`config.mk`:
```
export PLATFORM = ihp-sg13g2
export DESIGN_NAME = spectrum_bar_renderer_flat
export DESIGN_NICKNAME = d
export VERILOG_FILES = /design/src/rtl/spectrum_bar_renderer_if.sv /design/src/rtl/spectrum_bar_renderer.sv /design/src/flat_wrapper.sv
export SDC_FILE = /design/constraint.sdc
export NUM_CORES = 2
export LEC_CHECK = 0
export CAP_MARGIN = 20
export CELL_PAD_IN_SITES_DETAIL_PLACEMENT = 0
export CELL_PAD_IN_SITES_GLOBAL_PLACEMENT = 1
export CORE_MARGIN = 24
export CORE_UTILIZATION = 52
export CTS_CLUSTER_DIAMETER = 30
export CTS_CLUSTER_SIZE = 6
export DETAILED_ROUTE_END_ITERATION = 6
export DONT_BUFFER_PORTS = 1
export GPL_TIMING_DRIVEN = 0
export PLACE_DENSITY = 0.79
export SLEW_MARGIN = 20
export SYNTH_ARGS = -nofsm -noshare
export SYNTH_HDL_FRONTEND = slang
export SYNTH_SLANG_ARGS = --single-unit
export TNS_END_PERCENT = 30
```
`constraint.sdc`:
```
create_clock -name sclk -period 3.4 [get_ports sclk]
set_input_delay 0.68 -clock sclk [delete_from_list [all_inputs] [get_ports sclk]]
set_output_delay 0.68 -clock sclk [all_outputs]
set_load 0.01 [all_outputs]
```
`src/rtl/spectrum_bar_renderer_if.sv`:
```
// Magnitude write port from the FFT/magnitude stage into the renderer's shadow bank.
interface spectrum_bar_renderer_if #(
  parameter int unsigned ADDR_W = 5
);
  logic              mag_wr_en;
  logic [ADDR_W-1:0] mag_wr_addr;
  logic [9:0]        mag_wr_data;

  modport master (
    output mag_wr_en,
    output mag_wr_addr,
    output mag_wr_data
  );

  modport slave (
    input mag_wr_en,
    input mag_wr_addr,
    input mag_wr_data
  );
endinterface

```
`src/rtl/spectrum_bar_renderer.sv`:
```
// Spectrum bar pixel stage: shadow/display magnitude banks with a vblank commit,
// falling peak-hold markers, and a two-stage render pipeline with aligned syncs.
module spectrum_bar_renderer #(
  parameter int unsigned NUM_BARS   = 32,
  parameter int unsigned BAR_WIDTH  = 20,
  parameter int unsigned GAP        = 2,
  parameter int unsigned H_ACTIVE   = 640,
  parameter int unsigned V_ACTIVE   = 480,
  parameter int unsigned PEAK_DECAY = 2
) (
  input  logic                          sclk,
  input  logic                          rst_n,
  input  logic [9:0]                    x_pix,
  input  logic [9:0]                    y_pix,
  input  logic                          video_on,
  input  logic                          hsync_in,
  input  logic                          vsync_in,
  spectrum_bar_renderer_if.slave        mag,
  output logic [7:0]                    rgb,
  output logic                          video_on_out,
  output logic                          hsync_out,
  output logic                          vsync_out,
  output logic                          frame_commit
);

  localparam int unsigned AW       = $clog2(NUM_BARS);
  localparam logic [9:0]  MAG_MAX  = 10'(V_ACTIVE - 1);
  localparam logic [9:0]  BAR_W10  = 10'(BAR_WIDTH);
  localparam logic [9:0]  GAP_COL  = 10'(BAR_WIDTH - GAP);
  localparam logic [9:0]  H_ACT10  = 10'(H_ACTIVE);
  localparam logic [9:0]  V_ACT10  = 10'(V_ACTIVE);
  localparam logic [9:0]  NB10     = 10'(NUM_BARS);
  localparam logic [9:0]  DECAY10  = 10'(PEAK_DECAY);
  localparam logic [9:0]  GREEN_LIM  = 10'd240;
  localparam logic [9:0]  YELLOW_LIM = 10'd400;

  typedef enum logic [1:0] {
    S_IDLE,
    S_COMMIT,
    S_DONE
  } state_e;

  state_e        state_q, state_d;
  logic [AW-1:0] idx_q, idx_d;
  logic          vs_prev_q;
  logic          commit_en;

  logic [9:0] sh_q [NUM_BARS];
  logic [9:0] dm_q [NUM_BARS];
  logic [9:0] pk_q [NUM_BARS];

  logic [9:0] wr_val;
  logic [9:0] sh_cur, pk_cur, pk_dec, pk_new;

  // ---------------- commit FSM ----------------
  always_comb begin
    state_d   = state_q;
    idx_d     = idx_q;
    commit_en = 1'b0;
    unique case (state_q)
      S_IDLE: begin
        if (vs_prev_q && !vsync_in) begin
          state_d = S_COMMIT;
          idx_d   = '0;
        end
      end
      S_COMMIT: begin
        commit_en = 1'b1;
        idx_d     = idx_q + AW'(1);
        if (idx_q == AW'(NUM_BARS - 1)) state_d = S_DONE;
      end
      S_DONE:  state_d = S_IDLE;
      default: state_d = S_IDLE;
    endcase
  end

  always_ff @(posedge sclk or negedge rst_n) begin
    if (!rst_n) begin
      state_q      <= S_IDLE;
      idx_q        <= '0;
      vs_prev_q    <= 1'b1;
      frame_commit <= 1'b0;
    end else begin
      state_q      <= state_d;
      idx_q        <= idx_d;
      vs_prev_q    <= vsync_in;
      frame_commit <= (state_q == S_DONE);
    end
  end

  // ---------------- magnitude banks ----------------
  always_comb begin
    wr_val = (mag.mag_wr_data > MAG_MAX) ? MAG_MAX : mag.mag_wr_data;
    sh_cur = sh_q[idx_q];
    pk_cur = pk_q[idx_q];
    pk_dec = (pk_cur > DECAY10) ? (pk_cur - DECAY10) : '0;
    pk_new = (sh_cur > pk_dec) ? sh_cur : pk_dec;
  end

  // The copy samples sh before this cycle's write lands, so a colliding write
  // is deferred to the following frame's commit.
  always_ff @(posedge sclk or negedge rst_n) begin
    if (!rst_n) begin
      for (int unsigned b = 0; b < NUM_BARS; b++) begin
        sh_q[b] <= '0;
        dm_q[b] <= '0;
        pk_q[b] <= '0;
      end
    end else begin
      if (commit_en) begin
        dm_q[idx_q] <= sh_cur;
        pk_q[idx_q] <= pk_new;
      end
      if (mag.mag_wr_en) sh_q[mag.mag_wr_addr] <= wr_val;
    end
  end

  // ---------------- render stage 1 ----------------
  logic [9:0]    bar_full, col_c, h_c;
  logic [AW-1:0] bar_idx;
  logic          blank_c;

  always_comb begin
    bar_full = x_pix / BAR_W10;
    col_c    = x_pix % BAR_W10;
    h_c      = MAG_MAX - y_pix;
    bar_idx  = bar_full[AW-1:0];
    blank_c  = !video_on || (x_pix >= H_ACT10) || (y_pix >= V_ACT10) ||
               (bar_full >= NB10);
  end

  logic       blank_q;
  logic [9:0] col_q, h_q, dmv_q, pkv_q;
  logic       vo1_q, hs1_q, vs1_q;

  always_ff @(posedge sclk or negedge rst_n) begin
    if (!rst_n) begin
      blank_q <= 1'b1;
      col_q   <= '0;
      h_q     <= '0;
      dmv_q   <= '0;
      pkv_q   <= '0;
      vo1_q   <= 1'b0;
      hs1_q   <= 1'b1;
      vs1_q   <= 1'b1;
    end else begin
      blank_q <= blank_c;
      col_q   <= col_c;
      h_q     <= h_c;
      dmv_q   <= dm_q[bar_idx];
      pkv_q   <= pk_q[bar_idx];
      vo1_q   <= video_on;
      hs1_q   <= hsync_in;
      vs1_q   <= vsync_in;
    end
  end

  // ---------------- render stage 2 ----------------
  logic [7:0] pix_c;

  always_comb begin
    pix_c = 8'h00;
    if (blank_q || (col_q >= GAP_COL)) begin
      pix_c = 8'h00;
    end else if ((pkv_q != '0) && (h_q == pkv_q)) begin
      pix_c = 8'hFF;
    end else if (h_q < dmv_q) begin
      if (h_q < GREEN_LIM)       pix_c = 8'h1C;
      else if (h_q < YELLOW_LIM) pix_c = 8'hFC;
      else                       pix_c = 8'hE0;
    end
  end

  always_ff @(posedge sclk or negedge rst_n) begin
    if (!rst_n) begin
      rgb          <= 8'h00;
      video_on_out <= 1'b0;
      hsync_out    <= 1'b1;
      vsync_out    <= 1'b1;
    end else begin
      rgb          <= pix_c;
      video_on_out <= vo1_q;
      hsync_out    <= hs1_q;
      vsync_out    <= vs1_q;
    end
  end

endmodule

```
`src/flat_wrapper.sv`:
```
// flat-port wrapper written by rule: the top's interface ports become plain ports
module spectrum_bar_renderer_flat 
#(
  parameter int unsigned NUM_BARS   = 32,
  parameter int unsigned BAR_WIDTH  = 20,
  parameter int unsigned GAP        = 2,
  parameter int unsigned H_ACTIVE   = 640,
  parameter int unsigned V_ACTIVE   = 480,
  parameter int unsigned PEAK_DECAY = 2
)
  (sclk, rst_n, x_pix, y_pix, video_on, hsync_in, vsync_in, rgb, video_on_out, hsync_out, vsync_out, frame_commit, mag_mag_wr_en, mag_mag_wr_addr, mag_mag_wr_data);
  spectrum_bar_renderer_if #(.ADDR_W(5)) mag_i ();
  input  logic sclk;
  input  logic rst_n;
  input  logic [9:0] x_pix;
  input  logic [9:0] y_pix;
  input  logic video_on;
  input  logic hsync_in;
  input  logic vsync_in;
  output logic [7:0] rgb;
  output logic video_on_out;
  output logic hsync_out;
  output logic vsync_out;
  output logic frame_commit;
  input wire logic [$bits(mag_i.mag_wr_en)-1:0] mag_mag_wr_en;
  input wire logic [$bits(mag_i.mag_wr_addr)-1:0] mag_mag_wr_addr;
  input wire logic [$bits(mag_i.mag_wr_data)-1:0] mag_mag_wr_data;
  assign mag_i.mag_wr_en = mag_mag_wr_en;
  assign mag_i.mag_wr_addr = mag_mag_wr_addr;
  assign mag_i.mag_wr_data = mag_mag_wr_data;
  spectrum_bar_renderer #(.NUM_BARS(NUM_BARS), .BAR_WIDTH(BAR_WIDTH), .GAP(GAP), .H_ACTIVE(H_ACTIVE), .V_ACTIVE(V_ACTIVE), .PEAK_DECAY(PEAK_DECAY)) u_core (.sclk(sclk), .rst_n(rst_n), .x_pix(x_pix), .y_pix(y_pix), .video_on(video_on), .hsync_in(hsync_in), .vsync_in(vsync_in), .mag(mag_i), .rgb(rgb), .video_on_out(video_on_out), .hsync_out(hsync_out), .vsync_out(vsync_out), .frame_commit(frame_commit));
endmodule
```
* Word-level counts from Yosys, hierarchy flattened
Cells that the tools add are included.
** Storage, ports and cells
- Register bits :: 1023
- Input bits :: 41
- Output and inout bits :: 12
- Logic and storage cells :: 188
** Operators by class
- Add/sub/neg operators :: 3
- Divide/modulo/power cells :: 2
- Order comparisons :: 15
- Equality and inequality tests :: 6
- Muxes and demuxes :: 33
- Bitwise logic cells :: 3
- Reductions and logical operators :: 15
** Operator list (count)
- $bwmux 320 :: 3
- $bmux 10 s5 :: 4
- $mux 10 :: 13
- $demux 10 s5 :: 2
- $mux 8 :: 4
- $ge 6x6->1 const B :: 3
- $not 5->6 :: 3
- $lt 6x1->1 const B :: 2
- $div 10x5->10 const B :: 1
- $eq 10x10->1 :: 1
- $ge 10x10->1 const B :: 1
- $ge 10x5->1 const B :: 1
- $ge 10x6->1 const B :: 1
- $ge 10x9->1 const B :: 1
- $gt 10x10->1 :: 1
- $gt 10x2->1 const B :: 1
- $gt 10x9->1 const B :: 1
- $lt 10x10->1 :: 1
- $lt 10x8->1 const B :: 1
- $lt 10x9->1 const B :: 1
- $mod 10x5->10 const B :: 1
- $mux 5 :: 2
- $pmux 5 s2 :: 1
- $reduce_bool 10->1 :: 1
- other kinds (16) :: 26

* Longest topological paths before layout
- Depth in word-level cells :: 9
- Gate-level depth with buffers :: 22
- Mapped depth without buffers :: 12

* Worst setup path after synthesis
Ideal clock, no wire load.
- Kind :: input -> register
- Start :: in x_pix[9]
- End :: reg u_core.pkv_q[1]
- Data arrival time :: 2.905 ns
- Required time :: 3.278 ns
- Slack :: 0.373 ns
- Cell stages on the path :: 18
- Path through :: buf_2 -> nor2b_1 -> buf_2 -> and2_1 -> buf_1 -> a22oi_1 -> a21o_1 -> nand4_1 -> buf_2 -> nor2b_1 -> a21o_1 -> a21o_1 -> buf_1 -> buf_2 -> buf_2 -> mux4_1 -> mux4_1 -> mux2_1
** On the way
- Word-level cells in the longest chain between the ends :: 5
** RTL lines
- start: declaration :: line flat_wrapper.sv:15 : input logic [9:0] x_pix;
- $div 10x5->10 :: line spectrum_bar_renderer.sv:124 : bar_full = x_pix / BAR_W10;
- $not 5->6 (implied by the code) :: line spectrum_bar_renderer.sv:151 : pkv_q <= pk_q[bar_idx];
- $bmux 10 s5 :: line spectrum_bar_renderer.sv:151
- $mux 10 (implied by the code) (2 in a row) :: line spectrum_bar_renderer.sv:151
- end signal: assignment :: line spectrum_bar_renderer.sv:151
- end: declaration :: line spectrum_bar_renderer.sv:133 : logic [9:0] col_q, h_q, dmv_q, pkv_q;
No other way between the ends. The select of a mux whose other input is x is not followed.
A chain may end at the register's enable or synchronous reset.

* Worst setup path in the final report
- Start :: reg u_core.idx_q[3]
- End :: reg u_core.pk_q[133] (netlist bit)
** On the way
- Word-level cells in the longest chain between the ends :: 9
- Elaborated cells between the ends (all ways) :: 18
** RTL lines
- start: declaration :: line spectrum_bar_renderer.sv:44 : logic [AW-1:0] idx_q, idx_d;
- start signal: assignment :: line spectrum_bar_renderer.sv:85 : idx_q <= idx_d;
- $not 5->6 (implied by the code) * :: line spectrum_bar_renderer.sv:94, spectrum_bar_renderer.sv:95, spectrum_bar_renderer.sv:112
- $bmux 10 s5 :: line spectrum_bar_renderer.sv:95 : pk_cur = pk_q[idx_q];
- $mux 10 (implied by the code) (2 in a row) :: line spectrum_bar_renderer.sv:95
- $sub 10x2->10 / $gt 10x2->1 (equally long branches) :: line spectrum_bar_renderer.sv:96 : pk_dec = (pk_cur > DECAY10) ? (pk_cur - DECAY10) : '0;
- $mux 10 :: line spectrum_bar_renderer.sv:96
- $gt 10x10->1 :: line spectrum_bar_renderer.sv:97 : pk_new = (sh_cur > pk_dec) ? sh_cur : pk_dec;
- $mux 10 :: line spectrum_bar_renderer.sv:97
- $bwmux 320 * :: line spectrum_bar_renderer.sv:112 : pk_q[idx_q] <= pk_new;
- end signal: indexed assignment :: line spectrum_bar_renderer.sv:112
- end: declaration :: line spectrum_bar_renderer.sv:50 : logic [9:0] pk_q [NUM_BARS];
Mark *: on every way between the ends. The rest lies on a longest branch, timed or not. The select of a mux whose other input is x is not followed.

==> out/qor.txt <==
Worst Tran Pin Value -> 595 ps
CP delay by family, top -> buffers and inverters
Fraction of layout cells with a size suffix above 1 -> 0.182
Routed via count -> 45,400
Die H -> 466 microns
R2R Setup Slk -> -120 ps
Yosys reg bits -> 980
Setup crit start kind -> register
Buf/Inv on CP -> 15
Wirelength per Cell -> 47.8 microns
Max-fanout violation count -> 1
GRT Util Overall -> 0.160
Pin count of the biggest net entering global routing -> 443
Register area share after synthesis -> 0.529
Max clock buf depth -> 4
Worst setup path startpoint -> u_core.idx_q[3]$_DFFE_PN0P_
Initial antenna violation count -> 1
Most frequent cells in the layout -> dfrbpq_1, buf_1, nand2_1, o21ai_1, buf_16
Hold Path End -> u_core.hsync_out$_DFF_PN1_
Final hold violations -> 0
Startpoint of the worst hold path -> u_core.hs1_q$_DFF_PN1_
Final setup violation count -> 223
RSZ-0062 raised after global routing -> yes
Antenna diode count -> 0
Die ar. -> 217,000 sq um
R2R Path End -> u_core.pk_q[133]$_DFFE_PN0P_
Mapped Cells -> 4,703
Post-layout util -> 0.699
Achievable Freq -> 284 MHz
First-pass GRT wire length -> 382 mm
Fin crit share -> 1.04
Levels on crit path -> 27
H-tree depth -> 6
Worst r2r path cells -> 27
Residual DRC -> 0
Synthesized net count -> 4,744
I/O pin total -> 53
Die Wd -> 466 microns
Final GP Congestion -> 0.538
CTS Buf Count -> 364
Sink Count -> 980
CP Max Fanout -> 8
Reg2Reg Launch Point -> u_core.idx_q[3]$_DFFE_PN0P_
# rows -> 109
WP data arrival -> 3790 ps
Worst Setup End Kind -> register
Clock Skews -> 12.4 ps
DRT antenna net count -> 0
Final net count -> 5,790
Tapcells -> 0
Slew Viols, Final -> 0
Fin worst setup slack -> -121 ps
Dpl hpwl -> 203 mm
Vias in the first global route -> 42,500
Required time of the critical path -> 3670 ps
Synth unique cells -> 34
Failing checks -> fanout limit, setup timing
Min-delay worst type -> register to register
Starting Density -> 0.528
Worst rel slew slack -> 0.763
Min Tclk post-route -> 3520 ps
Slowest-stage cell, CP -> or4_1
Fillers -> 7,048
Netlist Area Pre-Place -> 90,800 sq um
Max-Cap Viols -> 0
Status -> complete, but fails checks
Area taken by flip-flops and latches -> 48,000 sq um
Clock slew at reported path FFs -> 20 ps
Post-DR vias/cell -> 7.59
Syn Area/Cell -> 19.3 sq um
Yosys warns -> 1
Detailed-route wire length -> 286 mm
Placeable Area -> 172,000 sq um
Clk root buf -> buf_16
Number of buffers added on ports -> 0
WHS Path Cells -> 0
Commonest non-fill, non-tap cell in the layout -> dfrbpq_1
Cell repeated most along the worst path -> buf_8
CTS tree -> built
Skew-Pair Late Insertion Delay -> 430 ps
First DRT Iteration DRCs -> 4,419
1st-pass router iterations -> 5
Multi-input combinational cell area -> 37,200 sq um
Area delta synth->final -> 32.4%
Grt total ovfl -> 0
Hold buffers post-CTS -> 0
Crit Path Class -> register to register
Critical Path Max Stage Delay -> 240 ps
## final cells by class
| cell class | instances | area share |
|---|---|---|
| sequential | 980 | 0.399 |
| clock inverter | 148 | 0.00815 |
| inverter | 31 | 0.00140 |
| timing repair buffer | 690 | 0.0671 |
| buffer | 535 | 0.0540 |
| clock buffer | 448 | 0.160 |
| multi-input combinational | 3147 | 0.310 |
## cells in the mapped netlist (all sizes together)
master / count / area, sq um
nand3b: 11 / 140
a221oi: 12 / 174
mux2: 324 / 5880
nor4: 28 / 403
or3: 5 / 63.5
buf: 545 / 5640
nor3: 24 / 225
and2: 56 / 508
mux4: 213 / 8120
nand3: 230 / 2090
a21o: 11 / 140
a21oi: 370 / 3900
xnor2: 14 / 203
inv: 31 / 169
dfrbpq: 980 / 48000
and3: 4 / 50.8
nand2b: 23 / 209
o21ai: 557 / 5050
or2: 6 / 54.4
a22oi: 42 / 456
xor2: 6 / 87.1
nor2b: 20 / 181
nand4: 67 / 729
nor2: 444 / 3220
and4: 13 / 189
nand2: 658 / 4780
or4: 9 / 131
## state kept, by name, summed over array words and instances, names as in the netlist
register             cells
u_core.idx_q             5
u_core.pk_q            320
u_core.dm_q            320
u_core.rgb               3
u_core.sh_q            288
u_core.hs1_q             1
u_core.pkv_q            10
u_core.hsync_out         1
u_core.frame_commit      1
u_core.blank_q           1
u_core.state_q           2
u_core.vo1_q             1
u_core.vsync_out         1
u_core.video_on_out      1
u_core.col_q             4
u_core.h_q              10
u_core.vs_prev_q         1
u_core.dmv_q            10
## worst register-to-register path, stage by stage (launching register included)
cell	delay, ps
dfrbpq_1	170
buf_8	80
buf_4	100
nor2b_2	100
buf_8	80
buf_8	80
buf_8	80
buf_8	90
buf_8	90
buf_8	90
nand3_1	70
nand4_1	140
buf_2	140
nor4_2	140
buf_2	150
nand3_1	110
buf_2	120
and2_1	100
a221oi_1	230
nor4_2	100
or4_1	240
a22oi_1	130
buf_8	120
mux2_2	210
buf_8	110
buf_16	80
buf_16	80
o21ai_1	120
## kinds of logic (layout without fill, tap and decap cells)
| kind of cell | Yosys count | in the layout | share of synthesized area |
|---|---|---|---|
| buf+inv | 576 | 1852 | 0.0639 |
| flops | 980 | 980 | 0.529 |
| mux | 537 | 537 | 0.154 |
| xor+xnor | 20 | 20 | 0.00320 |
| compound gates | 992 | 992 | 0.107 |
| simple gates | 1598 | 1598 | 0.143 |
## stage by stage
| stage | hold WS, ps | std cells | setup slack, ps | cell area, sq um | TNS [ps] |
|---|---|---|---|---|---|
| after floorplan | 184 | 4703 | 373 | 90800 | 0 |
| after global placement | 184 | 4703 | -681 | 90800 | -269260 |
| after detailed placement | 186 | 5107 | -3100 | 93800 | -1762300 |
| after CTS | 192 | 5756 | -22.6 | 117000 | -41.6 |
| after global routing | 195 | 5979 | -209 | 120000 | -36360 |
| final | 190 | 5979 | -121 | 120000 | -9170 |
## per-layer routing
layer / global-route usage / wire (microns)
Metal2: 0.371 / 129000
Metal5: 0.00295 / 2970
Metal3: 0.247 / 122000
Metal4: 0.0319 / 32700
## worst max path at each step
stage                                         endpoint
after detailed placement    u_core.pk_q[1]$_DFFE_PN0P_
after floorplan              u_core.pkv_q[1]$_DFF_PN0_
after CTS                    u_core.dmv_q[5]$_DFF_PN0_
after global placement    u_core.pk_q[241]$_DFFE_PN0P_
final                     u_core.pk_q[133]$_DFFE_PN0P_
after global routing      u_core.pk_q[133]$_DFFE_PN0P_
## what timing repair did
| item | 4_1_cts | 5_1_grt |
|---|---|---|
| pin swaps | 53 | 105 |
| resized for setup | 416 | 170 |
| gates cloned | 0 | 0 |
| hold endpoints to repair | 0 | 0 |
| setup endpoints to repair | 667 | 422 |
| setup buffers | 58 | 78 |
Power is left out: the tool's default activity adds up to more than one toggle a clock period on the data nets, which glitch-free logic cannot reach.
